$ cat config.mk
export PLATFORM = ihp-sg13g2
export DESIGN_NAME = module_input_conditioner
export DESIGN_NICKNAME = d
export VERILOG_FILES = /design/src/rtl/module_input_conditioner.sv
export SDC_FILE = /design/constraint.sdc
export NUM_CORES = 1
export LEC_CHECK = 0
export BUFFER_PORTS_ARGS = -buffer_cell sg13g2_buf_2
export CORE_ASPECT_RATIO = 1.5
export CORE_MARGIN = 25
export CORE_UTILIZATION = 53
export CTS_CLUSTER_SIZE = 5
export DETAILED_ROUTE_END_ITERATION = 12
export PLACE_DENSITY_LB_ADDON = 0.05
export SKIP_LAST_GASP = 1
export SLEW_MARGIN = 15
export SYNTH_ARGS = -nofsm -noshare
export SYNTH_HDL_FRONTEND = slang
export SYNTH_SLANG_ARGS = --single-unit
$ cat constraint.sdc
create_clock -name clk -period 1.1 [get_ports clk]
set_input_delay 0.22 -clock clk [delete_from_list [all_inputs] [get_ports clk]]
set_output_delay 0.22 -clock clk [all_outputs]
set_load 0.02 [all_outputs]
$ cat src/rtl/module_input_conditioner.sv
// Synchronizes and debounces the raw Gray-code switches and pushbutton ahead of the Gray decoder,
// producing a clean code, a press-toggled decades select, and single-cycle event strobes.
module module_input_conditioner #(
    parameter int unsigned DEBOUNCE_CYCLES = 270000,
    parameter int unsigned SYNC_STAGES     = 2,
    parameter int unsigned BTN_ACTIVE_LOW  = 1
) (
    input  logic       clk,
    input  logic       rst_n,
    input  logic [3:0] gray_raw,
    input  logic       btn_raw,
    output logic [3:0] gray_code,
    output logic       show_decades,
    output logic       gray_changed,
    output logic       btn_pulse
);

    localparam int unsigned    CW       = $clog2(DEBOUNCE_CYCLES);
    localparam logic [CW-1:0]  CNT_MAX  = CW'(DEBOUNCE_CYCLES - 1);
    localparam logic           BTN_IDLE = (BTN_ACTIVE_LOW != 0) ? 1'b1 : 1'b0;

    typedef enum logic {
        RELEASED = 1'b0,
        PRESSED  = 1'b1
    } btn_state_e;

    // ------------------------------------------------------------------
    // Synchronizer chains
    // ------------------------------------------------------------------
    logic [SYNC_STAGES-1:0][3:0] gray_sync_q;
    logic [SYNC_STAGES-1:0]      btn_sync_q;

    always_ff @(posedge clk or negedge rst_n) begin
        if (!rst_n) begin
            gray_sync_q <= '0;
            btn_sync_q  <= {SYNC_STAGES{BTN_IDLE}};
        end else begin
            gray_sync_q[0] <= gray_raw;
            btn_sync_q[0]  <= btn_raw;
            for (int unsigned i = 1; i < SYNC_STAGES; i++) begin
                gray_sync_q[i] <= gray_sync_q[i-1];
                btn_sync_q[i]  <= btn_sync_q[i-1];
            end
        end
    end

    logic [3:0] gray_s;
    logic       btn_s;

    assign gray_s = gray_sync_q[SYNC_STAGES-1];
    // XOR with the idle level makes pressed read as 1 for either board polarity.
    assign btn_s  = btn_sync_q[SYNC_STAGES-1] ^ BTN_IDLE;

    // ------------------------------------------------------------------
    // Bus debouncer: the four bits share one counter
    // ------------------------------------------------------------------
    logic [3:0]    gray_prev_q, gray_prev_d;
    logic [3:0]    gray_st_q,   gray_st_d;
    logic [CW-1:0] gray_cnt_q,  gray_cnt_d;
    logic          gray_chg_q,  gray_chg_d;

    always_comb begin
        gray_prev_d = gray_s;
        gray_st_d   = gray_st_q;
        gray_cnt_d  = gray_cnt_q;
        gray_chg_d  = 1'b0;
        if ((gray_s == gray_st_q) || (gray_s != gray_prev_q)) begin
            gray_cnt_d = '0;
        end else if (gray_cnt_q == CNT_MAX) begin
            gray_st_d  = gray_s;
            gray_cnt_d = '0;
            gray_chg_d = 1'b1;
        end else begin
            gray_cnt_d = gray_cnt_q + 1'b1;
        end
    end

    always_ff @(posedge clk or negedge rst_n) begin
        if (!rst_n) begin
            gray_prev_q <= '0;
            gray_st_q   <= '0;
            gray_cnt_q  <= '0;
            gray_chg_q  <= 1'b0;
        end else begin
            gray_prev_q <= gray_prev_d;
            gray_st_q   <= gray_st_d;
            gray_cnt_q  <= gray_cnt_d;
            gray_chg_q  <= gray_chg_d;
        end
    end

    // ------------------------------------------------------------------
    // Button debouncer (normalized polarity, so history resets to not-pressed)
    // ------------------------------------------------------------------
    logic          btn_prev_q, btn_prev_d;
    logic          btn_st_q,   btn_st_d;
    logic [CW-1:0] btn_cnt_q,  btn_cnt_d;

    always_comb begin
        btn_prev_d = btn_s;
        btn_st_d   = btn_st_q;
        btn_cnt_d  = btn_cnt_q;
        if ((btn_s == btn_st_q) || (btn_s != btn_prev_q)) begin
            btn_cnt_d = '0;
        end else if (btn_cnt_q == CNT_MAX) begin
            btn_st_d  = btn_s;
            btn_cnt_d = '0;
        end else begin
            btn_cnt_d = btn_cnt_q + 1'b1;
        end
    end

    always_ff @(posedge clk or negedge rst_n) begin
        if (!rst_n) begin
            btn_prev_q <= 1'b0;
            btn_st_q   <= 1'b0;
            btn_cnt_q  <= '0;
        end else begin
            btn_prev_q <= btn_prev_d;
            btn_st_q   <= btn_st_d;
            btn_cnt_q  <= btn_cnt_d;
        end
    end

    // ------------------------------------------------------------------
    // Button FSM: one toggle and one strobe per confirmed press
    // ------------------------------------------------------------------
    btn_state_e btn_state_q;
    logic       btn_pulse_q;
    logic       show_q;

    always_ff @(posedge clk or negedge rst_n) begin
        if (!rst_n) begin
            btn_state_q <= RELEASED;
            btn_pulse_q <= 1'b0;
            show_q      <= 1'b0;
        end else begin
            btn_pulse_q <= 1'b0;
            case (btn_state_q)
                RELEASED: begin
                    if (btn_st_q) begin
                        btn_state_q <= PRESSED;
                        btn_pulse_q <= 1'b1;
                        show_q      <= ~show_q;
                    end
                end
                PRESSED: begin
                    if (!btn_st_q) begin
                        btn_state_q <= RELEASED;
                    end
                end
                default: btn_state_q <= RELEASED;
            endcase
        end
    end

    assign gray_code    = gray_st_q;
    assign gray_changed = gray_chg_q;
    assign btn_pulse    = btn_pulse_q;
    assign show_decades = show_q;

endmodule

## Word level (Yosys, flattened, before mapping)

Index checks and enable logic that the tools add are counted.

| cells by class | value |
|---|---|
| $add $sub $neg | 2 |
| equal/unequal tests | 6 |
| multiplexer cells | 8 |
| bitwise gates (word level) | 5 |
| reduce and logical (&&, ||, !) cells | 5 |

Operators with widths:

| cell | number |
|---|---|
| 19-bit two-way mux | 4 |
| 19-bit by 1-bit adder with 19-bit output, second input constant | 2 |
| 19-bit == test, second input constant | 2 |
| 2-bit AND reduction | 3 |
| 1-bit inverter | 5 |
| 4-bit == test | 1 |
| 1-bit two-way mux | 4 |
| 4-bit != test | 1 |
| 1-bit logical OR | 2 |
| 1-bit == test | 1 |
| 1-bit != test | 1 |

| word-level totals | value |
|---|---|
| flip-flop bits (word level) | 62 |
| bits of input ports | 7 |
| output and inout port bits | 7 |
| word-level logic and storage cells | 39 |

## Depth between registers and ports, before layout

Gate-level depths: netlist of run 1.

| depth | value |
|---|---|
| depth in word-level cells | 5 |
| mapped depth | 6 |
| depth with buffers taken out | 5 |

## Least setup slack after synthesis of run 1

Ideal clock, no wire load.

| timing | value |
|---|---|
| kind | flip-flop to flip-flop |
| from | register gray_cnt_q[0] |
| to | register gray_cnt_q[15] |
| library setup time | 120 ps |
| data arrival time | 1087 ps |
| required time | 980 ps |
| slack | -108 ps |
| stages on the path, launching flop included | 6 |
| buffers on the path | 0 |
| cells stage by stage | dfrbpq_1 -> nand4_1 -> nor4_2 -> nand4_1 -> xor2_1 -> nor2_2 |

| between the ends | value |
|---|---|
| cells in the longest elaborated chain, start to end | 3 |

Ends and longest elaborated chain:

| element | line | source |
|---|---|---|
| from (decl) | 59 | `logic [CW-1:0] gray_cnt_q, gray_cnt_d;` |
| from (signal assigned) | 87 | `gray_cnt_q <= gray_cnt_d;` |
| 19-bit by 1-bit adder with 19-bit output / 19-bit == test (equally long branches) | 74, 69 |  |
| 19-bit two-way mux * | 69 | `end else if (gray_cnt_q == CNT_MAX) begin` |
| 19-bit two-way mux * | 67 | `if ((gray_s == gray_st_q) \|\| (gray_s != gray_prev_q)) begin` |
| via gray_cnt_d[15] | 59 |  |

Mark *: on every way through the listed nets, which the timed path passes. The rest lies on a longest branch.
A chain may end at the register's enable or synchronous reset.

## Final worst setup path of run 1

| timing | value |
|---|---|
| from | register gray_cnt_q[2] |
| to | register gray_cnt_q[13] |

The elaborated chain is that of the path after synthesis.

==> results of run 1 <==
==> final timing paths <==
kind	startpoint	to	slack (ps)
max	gray_cnt_q[2]$_DFF_PN0_	gray_cnt_q[13]$_DFF_PN0_	-20
min	rst_n	btn_cnt_q[0]$_DFF_PN0_	150
max reg2reg	gray_cnt_q[2]$_DFF_PN0_	gray_cnt_q[13]$_DFF_PN0_	-20
min reg2reg	gray_sync_q[1]$_DFF_PN0_	gray_prev_d[1]$_DFF_PN0_	190
max in group asynchronous	rst_n	gray_cnt_q[2]$_DFF_PN0_	670
min in group clk	gray_sync_q[1]$_DFF_PN0_	gray_prev_d[1]$_DFF_PN0_	190
==> worst reg2reg max path, stage delays in order, from the launching register on <==
cell      delay (ps)
dfrbpq_2         190
nand4_1          160
nor4_2           180
buf_4            160
buf_1             80
nand2_2           40
xor2_1           100
nor2_1            80
==> cells in the mapped netlist <==
master    count  share of area
nand2_1      14          0.021
nor2b_1       1         0.0019
a22oi_1       1         0.0023
nand4_1      13          0.029
nand3_1       8          0.015
o21ai_1       1         0.0019
nor4_2        1         0.0045
nand2b_1      4         0.0076
nor4_1        4         0.0091
nor2_2        1         0.0023
buf_1         4         0.0060
nor3_2        1         0.0034
dfrbpq_1     62           0.63
nor3_1        5         0.0095
xnor2_1      18          0.054
and4_1        5          0.015
xor2_1       27          0.082
nor2_1       44          0.067
mux2_1        4          0.015
a21oi_1       1         0.0019
or2_1         3         0.0057
inv_1        11          0.012
==> cells by family (layout without fill, tap and decap cells) <==
group	count (synthesis)	in the layout	share of synthesized area
xor+xnor	45	45	0.1361
mux	4	4	0.01512
buf+inv	15	128	0.01853
compound gates	3	3	0.006041
simple gates	104	104	0.1913
flops	62	62	0.6329
==> power groups by stage <==
| stage | clock network (mW) | logic, mW | registers (mW) |
|---|---|---|---|
| 5_1_grt | 2.04 | 0.128 | 3.07 |
| 3_3_place_gp | 0 | 0.101 | 3.10 |
| 4_1_cts | 1.93 | 0.113 | 3.07 |
| 6_report | 1.89 | 0.116 | 3.07 |
| 3_5_place_dp | 0 | 0.102 | 3.10 |
| 2_1_floorplan | 0 | 0.0266 | 3.10 |
==> per-layer routing <==
metal / share of wire / GRT usage / up-vias / wire, µm
Metal1: - / - / 1039 / -
Metal2: 0.65 / 0.1429 / 769 / 4455
Metal3: 0.34 / 0.06400 / 17 / 2309
Metal4: 0.0088 / 0 / 0 / 60
Metal5: 0 / 0 / - / 0
==> state kept, by name (all words and copies together) (netlist names) <==
signal,flops
btn_cnt_q,19
gray_cnt_q,19
gray_code,4
gray_prev_d,4
gray_prev_q,4
gray_sync_q,4
btn_sync_q,2
btn_prev_q,1
btn_pulse,1
btn_st_q,1
btn_state_q,1
gray_changed,1
show_decades,1
==> layout make-up <==
type                            instances  share of cell area
Sequential cell                        62              0.4990
Clock inverter                          2            0.001784
Multi-Input combinational cell        156              0.2783
Timing Repair Buffer                   85              0.1314
Inverter                               11            0.009813
Clock buffer                           30             0.07969
==> timing repair <==
item                                    4_1_cts  5_1_grt
pin swaps                                     6       14
endpoints found under the hold margin         5        0
endpoints found under the setup margin        9       32
gates resized for setup                       7        8
setup buffers                                 2        7
gates cloned                                  0        0
hold buffers                                  5        0
==> metrics.cfg, run 1 <==
[placed_design]
dp_worst_setup_slack_ps=-49.70
post-place-cells=301
dpl.hpwl_mm=4.916
portBuffers=13
placed_cell_area_um2=5400
gp_congestion=0.4667

[cells_and_area]
utilization=0.7006
multi_input_area_um2=1698
ff_latch_area_um2=3045
layout_commonest_cell=buf_1
final_cell_mix=59 x buf_1, 58 x dfrbpq_1, 44 x nor2_1, 28 x buf_2, 27 x xor2_1
stdcell_area_um2=6102
fillCellCount=420
final-instance-count-excl-fill=346
drive_above_1_share=0.1821
area_growth_pct=27.15
finalNetCount=340
insertedDiodeCount=0

[synthesis]
avgSynthCellArea_um2=20.60
synth_warnings=1
synthesis.area_um2=4799
ys_seq_elements=62
syn_nets=240
synth_cells=233
yosysSeqAreaShare=0.6329
ys_types=22

[power]
internal_power_mw=4.349
combPwrFrac=0.023
clockPowerShare=0.372
power_density_nw_per_um2=832.1
power_switching_mw=0.7278
p_total_mw=5.077
leakage_nw=198.0
pwr-share-seq=0.605
ir_worst_vdd_v=0.01819
p_sw_frac=0.1433

[detailed_routing]
vias=1825
drtPass1Iterations=4
final_antenna_net_count=0
routed_wl_mm=6.825
vias_per_cell=5.275
wl_per_cell_um=19.73
drtIter0Drc=101
drc=0

[timing]
finalHoldViolCount=0
tightest_slew_ps=206.3
drv_slew=0
grt_setup_unrepaired=yes
skew_ps=3.211
fmax_mhz=893.9
max_slew_margin=0.9177
fin_crit_ps=1119
hold_ws_ps=146.6
period_share=1.017
postLayoutSetupSlackWorst_ps=-18.74
drv_fanout=1
setup_viol=1
finalSetupTns_ps=-18.74

[clock_tree]
cts_tree=built
h-tree-depth=4
clkSlewWorstSetupHoldPaths_ps=30
root_buffer=buf_4
ctsLongestPathBuffers=2
clock-sinks=62
insertion_delay_ps=330
cts_made_buffers=17

[global_routing]
grt_first_pass_wirelength_mm=11.35
grt_pass1_vias=1880
grt_antenna_before_repair=0
overflow=0
grt_util_all_layers=0.04971
grt_start_max_net_pins=17

[floorplan]
rows=30
well_tap_count=0
die_w_um=127.7
io_pins=14
die_h_um=166.5
die_area_um2=21270
initial_core_util=0.5510
core_um2=8709

[setup_path]
worstPathCellList=nand4_1 -> nor4_2 -> buf_4 -> buf_1 -> nand2_2 -> xor2_1 -> nor2_1
critPathSlowestCell=dfrbpq_2
path_delay_family=simple AND/OR/NAND/NOR gates
slowest_delay_ps=190
worstPathArrival_ps=1320
crit_type=register to register
reg2reg_depth=7
cp_max_fo=6
worstSetupPathDepth=7
crit_required_ps=1310
crit_buf_inv=2
worstSetupStartpointType=register
endpoint_kind=register

[hold_path]
min_path_type=primary input to asynchronous set/reset pin

[status]
status=finished with violations
violations=max-fanout violations, negative setup slack

[run]
cap_viol_max_count=0

(Power assumes the default switching activity.)
==> run 2, diff against run 1 <==
- ABC_AREA: default -> 1
- CAP_MARGIN: default -> 20
==> run 2 against run 1 <==
  * The flow still finishes with violations (max-fanout violations, negative setup slack)
  * Utilization rose by 3.5 points
  * Synthesized cell count is 8.6% higher
  * Sequential power about the same
  * Critical path depth up 3
  * Via count grew 14%
  * Largest cell class unchanged
==> metrics.cfg, run 2 <==
[placed_design]
placed_cell_area_um2=5436
gp_congestion=0.4579
dp_worst_setup_slack_ps=-282.2
dpl.hpwl_mm=4.952
portBuffers=13

[setup_path]
crit_start=btn_cnt_q[2]$_DFF_PN0_
reg2reg_slack_ps=-350
worstSetupStartpointType=register
r2r_start=btn_cnt_q[2]$_DFF_PN0_
crit_top_cell=nor3_2
reg2reg_depth=10
crit_required_ps=1290
crit_buf_inv=2
critPathSlowestCell=dfrbpq_1
cp_max_fo=3
slowest_delay_ps=180
worstPathCellList=nand3_1 -> nor3_2 -> nand4_1 -> nor3_2 -> nand4_1 -> buf_2 -> nor3_2 -> buf_2 -> nor2_1 -> nor3_1
crit_type=register to register
worstSetupPathDepth=10
rr_endpoint=btn_cnt_q[16]$_DFF_PN0_
endpoint_kind=register
worstPathArrival_ps=1630
path_delay_family=simple AND/OR/NAND/NOR gates

[timing]
fmax_mhz=691.9
finalSetupTns_ps=-4143
max_slew_margin=0.9222
drv_slew=0
skew_ps=5.610
period_share=1.314
setup_viol=27
fin_crit_ps=1445
tightest_slew_ps=195.1
grt_setup_unrepaired=yes
drv_fanout=1
finalHoldViolCount=0
postLayoutSetupSlackWorst_ps=-345.4

[cells_and_area]
layout_commonest_cell=buf_1
area_growth_pct=35.94
final_cell_mix=89 x buf_1, 53 x dfrbpq_1, 32 x inv_1, 31 x nor2_1, 27 x buf_2
reg_top3=btn_cnt_q (19), gray_cnt_q (19)
stdcell_area_um2=6369
insertedDiodeCount=0
drive_above_1_share=0.2645
fillCellCount=389
finalNetCount=392

[synthesis]
synth_top_area_share=0.6483
ys_top_cells_by_area=dfrbpq_1 65%, nor2_1 6.7%, nor3_1 5.4%
synth.most_common_cell=dfrbpq_1
synth_flop_cell=dfrbpq_1
syn_nets=260
yosysTopAreaCell=dfrbpq_1
yosysSeqAreaShare=0.6483
synth_cells=253
ys_types=20
synth_common_cells=62 x dfrbpq_1, 43 x nor2_1, 38 x inv_1
ys_seq_elements=62
synthesis.area_um2=4685
synth_warnings=1
avgSynthCellArea_um2=18.52

[global_routing]
grt_start_max_net_pins=17
grt_first_pass_wirelength_mm=12.66
overflow=0
grt_antenna_before_repair=0
grt_util_all_layers=0.05459
grt_pass1_vias=2159

[floorplan]
die_w_um=126.8
well_tap_count=0
initial_core_util=0.5413
rows=30
die_h_um=165.1
io_pins=14
core_um2=8655
die_area_um2=20930

[clock_tree]
h-tree-depth=4
cts_made_buffers=17
clkSlewWorstSetupHoldPaths_ps=30
ctsLongestPathBuffers=2
clock-sinks=62
root_buffer=buf_4
insertion_delay_ps=330
cts_tree=built

[detailed_routing]
final_antenna_net_count=0
drtPass1Iterations=4
wl_per_cell_um=18.37
routed_wl_mm=7.291
vias=2075
drtIter0Drc=123
drc=0
vias_per_cell=5.227

[power]
power_density_nw_per_um2=794.4
ir_worst_vdd_v=0.007698
leakage_nw=182.2

[run]
cap_viol_max_count=0

[status]
status=finished with violations
violations=max-fanout violations, negative setup slack

[hold_path]
min_path_type=primary input to asynchronous set/reset pin

run 2: cell count changes in the layout (fill, tap and decap cells not counted), sizes merged, moves of 7 or more:
cell	previous run	this run
xnor2	18	3
buf	110	137
inv	13	40
nor3	6	34
xor2	27	6
nand2	14	21
run 2: how the worst max path moves through the flow:
stage,endpoint,slack (ps)
2_1_floorplan,btn_cnt_q[18]$_DFF_PN0_,-360
3_3_place_gp,gray_cnt_q[18]$_DFF_PN0_,-220
3_5_place_dp,gray_cnt_q[18]$_DFF_PN0_,-280
4_1_cts,gray_cnt_q[18]$_DFF_PN0_,-280
5_1_grt,btn_cnt_q[17]$_DFF_PN0_,-490
6_report,btn_cnt_q[16]$_DFF_PN0_,-350
run 2: metal layers:
metal | track usage | routed length (µm)
Metal3 | 0.06797 | 2416
Metal5 | 0 | 0
Metal2 | 0.1626 | 4763
Metal4 | 0 | 110
run 2: layout make-up:
cell class | instances | area [µm²] | area share
inverter | 38 | 232.2 | 0.03647
clock inverter | 2 | 10.89 | 0.001709
clock buffer | 29 | 479.0 | 0.07521
multi-input combinational | 153 | 1622 | 0.2547
sequential | 62 | 3054 | 0.4795
timing repair buffer | 113 | 970.7 | 0.1524
run 2: metrics by stage:
stage / hold slack (ps) / instances / util / total power, mW
finish: 151.2 / 397 / 0.7358 / 5.059
floorplan: 183.6 / 253 / - / 3.135
CTS: 147.4 / 395 / 0.7235 / 5.088
global route: 140.5 / 397 / 0.7358 / 5.225
detailed placement: 184.7 / 342 / 0.6281 / 3.204
global placement: 184.0 / 342 / 0.6281 / 3.202
run 2: timing repair:
item | CTS | global route
hold buffers | 5 | 0
hold endpoints to repair | 5 | 0
gates resized for setup | 25 | 29
setup buffers | 22 | 13
pin swaps | 10 | 14
endpoints found under the setup margin | 33 | 40
run 2: logic make-up after synthesis:
logic type | share of synthesized area
buffers and inverters | 0.04415
AOI/OAI and AO/OA | 0.01356
and+or+nand+nor | 0.2506
DFF | 0.6483
xor gates and xnor gates | 0.02789
muxes | 0.01549
run 2: power by group:
group | internal (mW) | switching [mW]
Combinational | 0.0535 | 0.0660
Sequential | 3.07 | 0.0106
Clock | 1.22 | 0.643
==> run 3, diff against run 2 <==
- CORE_ASPECT_RATIO: 1.5 -> default
- PLACE_DENSITY: default -> 0.79
- PLACE_DENSITY_LB_ADDON: 0.05 -> default
==> run 3 against run 2 <==
  * The run still ends with max-fanout violations, negative setup slack unresolved
  * Non-clock buffer count shrank 6
  * Sequential power barely moved
  * Routed wire length grew 16%
  * Die area down 0.93%
  * Combinational power up 5%
  * Global-route usage barely moved
  * Critical path depth is 1 lower
  * Utilization up 2.7 points
  * Hold slack got worse by 2.0 ps
  * Via count increased by 4.9%
==> metrics.cfg, run 3 (same netlist as run 2, synthesis figures left out) <==
[status]
status=finished with violations
violations=max-fanout violations, negative setup slack

[detailed_routing]
routedLengthmetal2_mm=5.225
drtPass1Iterations=4
routed_wl_mm=8.457
drtIter0Drc=156
final_antenna_net_count=0
wl_per_cell_um=21.57
wl_metal3_mm=2.952
top_layer=Metal5
wl_metal4_um=276
vias=2177
vias_per_cell=5.554
drc=0

[cells_and_area]
stdcell_area_um2=6443
fillCellCount=330
insertedDiodeCount=0
reg_top3=btn_cnt_q (19), gray_cnt_q (19)
drive_above_1_share=0.3112
utilization=0.7627
finalNetCount=386
final_cell_mix=83 x buf_1, 51 x dfrbpq_1, 33 x nor2_1, 30 x inv_1, 26 x buf_2
final-instance-count-excl-fill=392
layout_commonest_cell=buf_1
area_growth_pct=37.53

[timing]
skew_ps=5.010
fmax_mhz=645.2
fin_crit_ps=1550
postLayoutSetupSlackWorst_ps=-449.8
setup_viol=32
finalSetupTns_ps=-6594
drv_fanout=1
period_share=1.409
grt_setup_unrepaired=yes
finalHoldViolCount=0
tightest_slew_ps=227.0
drv_slew=0
max_slew_margin=0.9095

[global_routing]
grt_start_max_net_pins=17
grt_first_pass_wirelength_mm=13.09
overflow=0
grt_antenna_before_repair=0
grt_pass1_vias=2149
grt_util_all_layers=0.05499

[floorplan]
rows=24
die_w_um=144.0
die_area_um2=20740
die_h_um=144.0
core_um2=8448
well_tap_count=0
initial_core_util=0.5546
io_pins=14

[power]
internal_power_mw=4.352
power_density_nw_per_um2=790.3
pwr-share-seq=0.604
clockPowerShare=0.371
leakage_nw=173.8
power_switching_mw=0.7399
combPwrFrac=0.025
p_sw_frac=0.1453
ir_worst_vdd_v=0.006521

[clock_tree]
cts_made_buffers=17
cts_tree=built
h-tree-depth=4
clkSlewWorstSetupHoldPaths_ps=30
ctsLongestPathBuffers=2
insertion_delay_ps=330
root_buffer=buf_4
clock-sinks=62

[setup_path]
worstPathCellList=nand3_1 -> nor3_2 -> nand4_1 -> nor3_2 -> nand4_1 -> nor3_2 -> nand3_1 -> nand2_1 -> nor2b_2
slowest_delay_ps=230
crit_type=register to register
cp_max_fo=3
path_delay_family=simple AND/OR/NAND/NOR gates
critPathSlowestCell=nand4_1
worstPathArrival_ps=1760
crit_top_cell=nor3_2
crit_required_ps=1310
worstSetupStartpointType=register
crit_buf_inv=0
endpoint_kind=register

[placed_design]
placed_cell_area_um2=5351
post-place-cells=330
dpl.hpwl_mm=5.090
gp_congestion=0.4657
portBuffers=13

[hold_path]
min_path_type=primary input to asynchronous set/reset pin

[run]
cap_viol_max_count=0

-- run 3: cell types whose count changed in the layout (fill, tap and decap cells not counted), moves of 3 or more --
cell / change
buf_1: -6
inv_2: +3
nor3_2: +11
nor3_1: -11
-- run 3: final timing paths --
path | from | cells past startpoint | end | slack, ps
max | btn_cnt_q[0]$_DFF_PN0_ | 9 | btn_cnt_q[18]$_DFF_PN0_ | -450
min | rst_n | 1 | btn_cnt_q[13]$_DFF_PN0_ | 150
max reg2reg | btn_cnt_q[0]$_DFF_PN0_ | 9 | btn_cnt_q[18]$_DFF_PN0_ | -450
min reg2reg | gray_sync_q[0]$_DFF_PN0_ | 0 | gray_prev_d[0]$_DFF_PN0_ | 190
max in group asynchronous | rst_n | 2 | gray_cnt_q[5]$_DFF_PN0_ | 650
min in group clk | gray_sync_q[0]$_DFF_PN0_ | 0 | gray_prev_d[0]$_DFF_PN0_ | 190
-- run 3: metrics by stage --
step | hold slack (ps) | power, mW | setup WS (ps)
after global routing | 120.2 | 5.249 | -541.0
after detailed placement | 184.8 | 3.203 | -295.5
after CTS | 142.9 | 5.108 | -324.8
after global placement | 184.1 | 3.199 | -225.3
final | 149.2 | 5.092 | -449.8
after floorplan | 183.6 | 3.135 | -363.2
-- run 3: cell type report --
class | count | area, µm² | share of cell area
clock buffer | 30 | 486.3 | 0.07547
clock inverter | 2 | 10.89 | 0.001690
inverter | 38 | 232.2 | 0.03605
multi-input combinational | 153 | 1707 | 0.2650
sequential | 62 | 3057 | 0.4745
timing repair buffer | 107 | 948.9 | 0.1473
-- run 3: per-layer routing --
layer   vias to the layer above  track usage
Metal5                        -            0
Metal4                        2            0
Metal3                       50      0.07678
Metal2                      975       0.1521
Metal1                     1150            -
-- run 3: repair_timing --
action	in CTS	in global routing
endpoints found under the setup margin	35	42
pin swaps	9	22
setup buffers	22	17
gates resized for setup	16	53
hold buffers	5	0
endpoints found under the hold margin	5	0
-- run 3: power groups by stage --
stage | registers [mW] | logic (mW) | clock network (mW)
6_report | 3.08 | 0.126 | 1.89
5_1_grt | 3.08 | 0.139 | 2.03
4_1_cts | 3.08 | 0.113 | 1.92
3_5_place_dp | 3.10 | 0.0983 | 0
3_3_place_gp | 3.10 | 0.0952 | 0
2_1_floorplan | 3.10 | 0.0299 | 0
-- run 3: worst register-to-register path, stage delays in order, from the launching register on --
cell      delay, ps
dfrbpq_2        190
nand3_1         150
nor3_2          110
nand4_1         180
nor3_2          120
nand4_1         230
nor3_2          170
nand3_1         130
nand2_1          50
nor2b_2         100
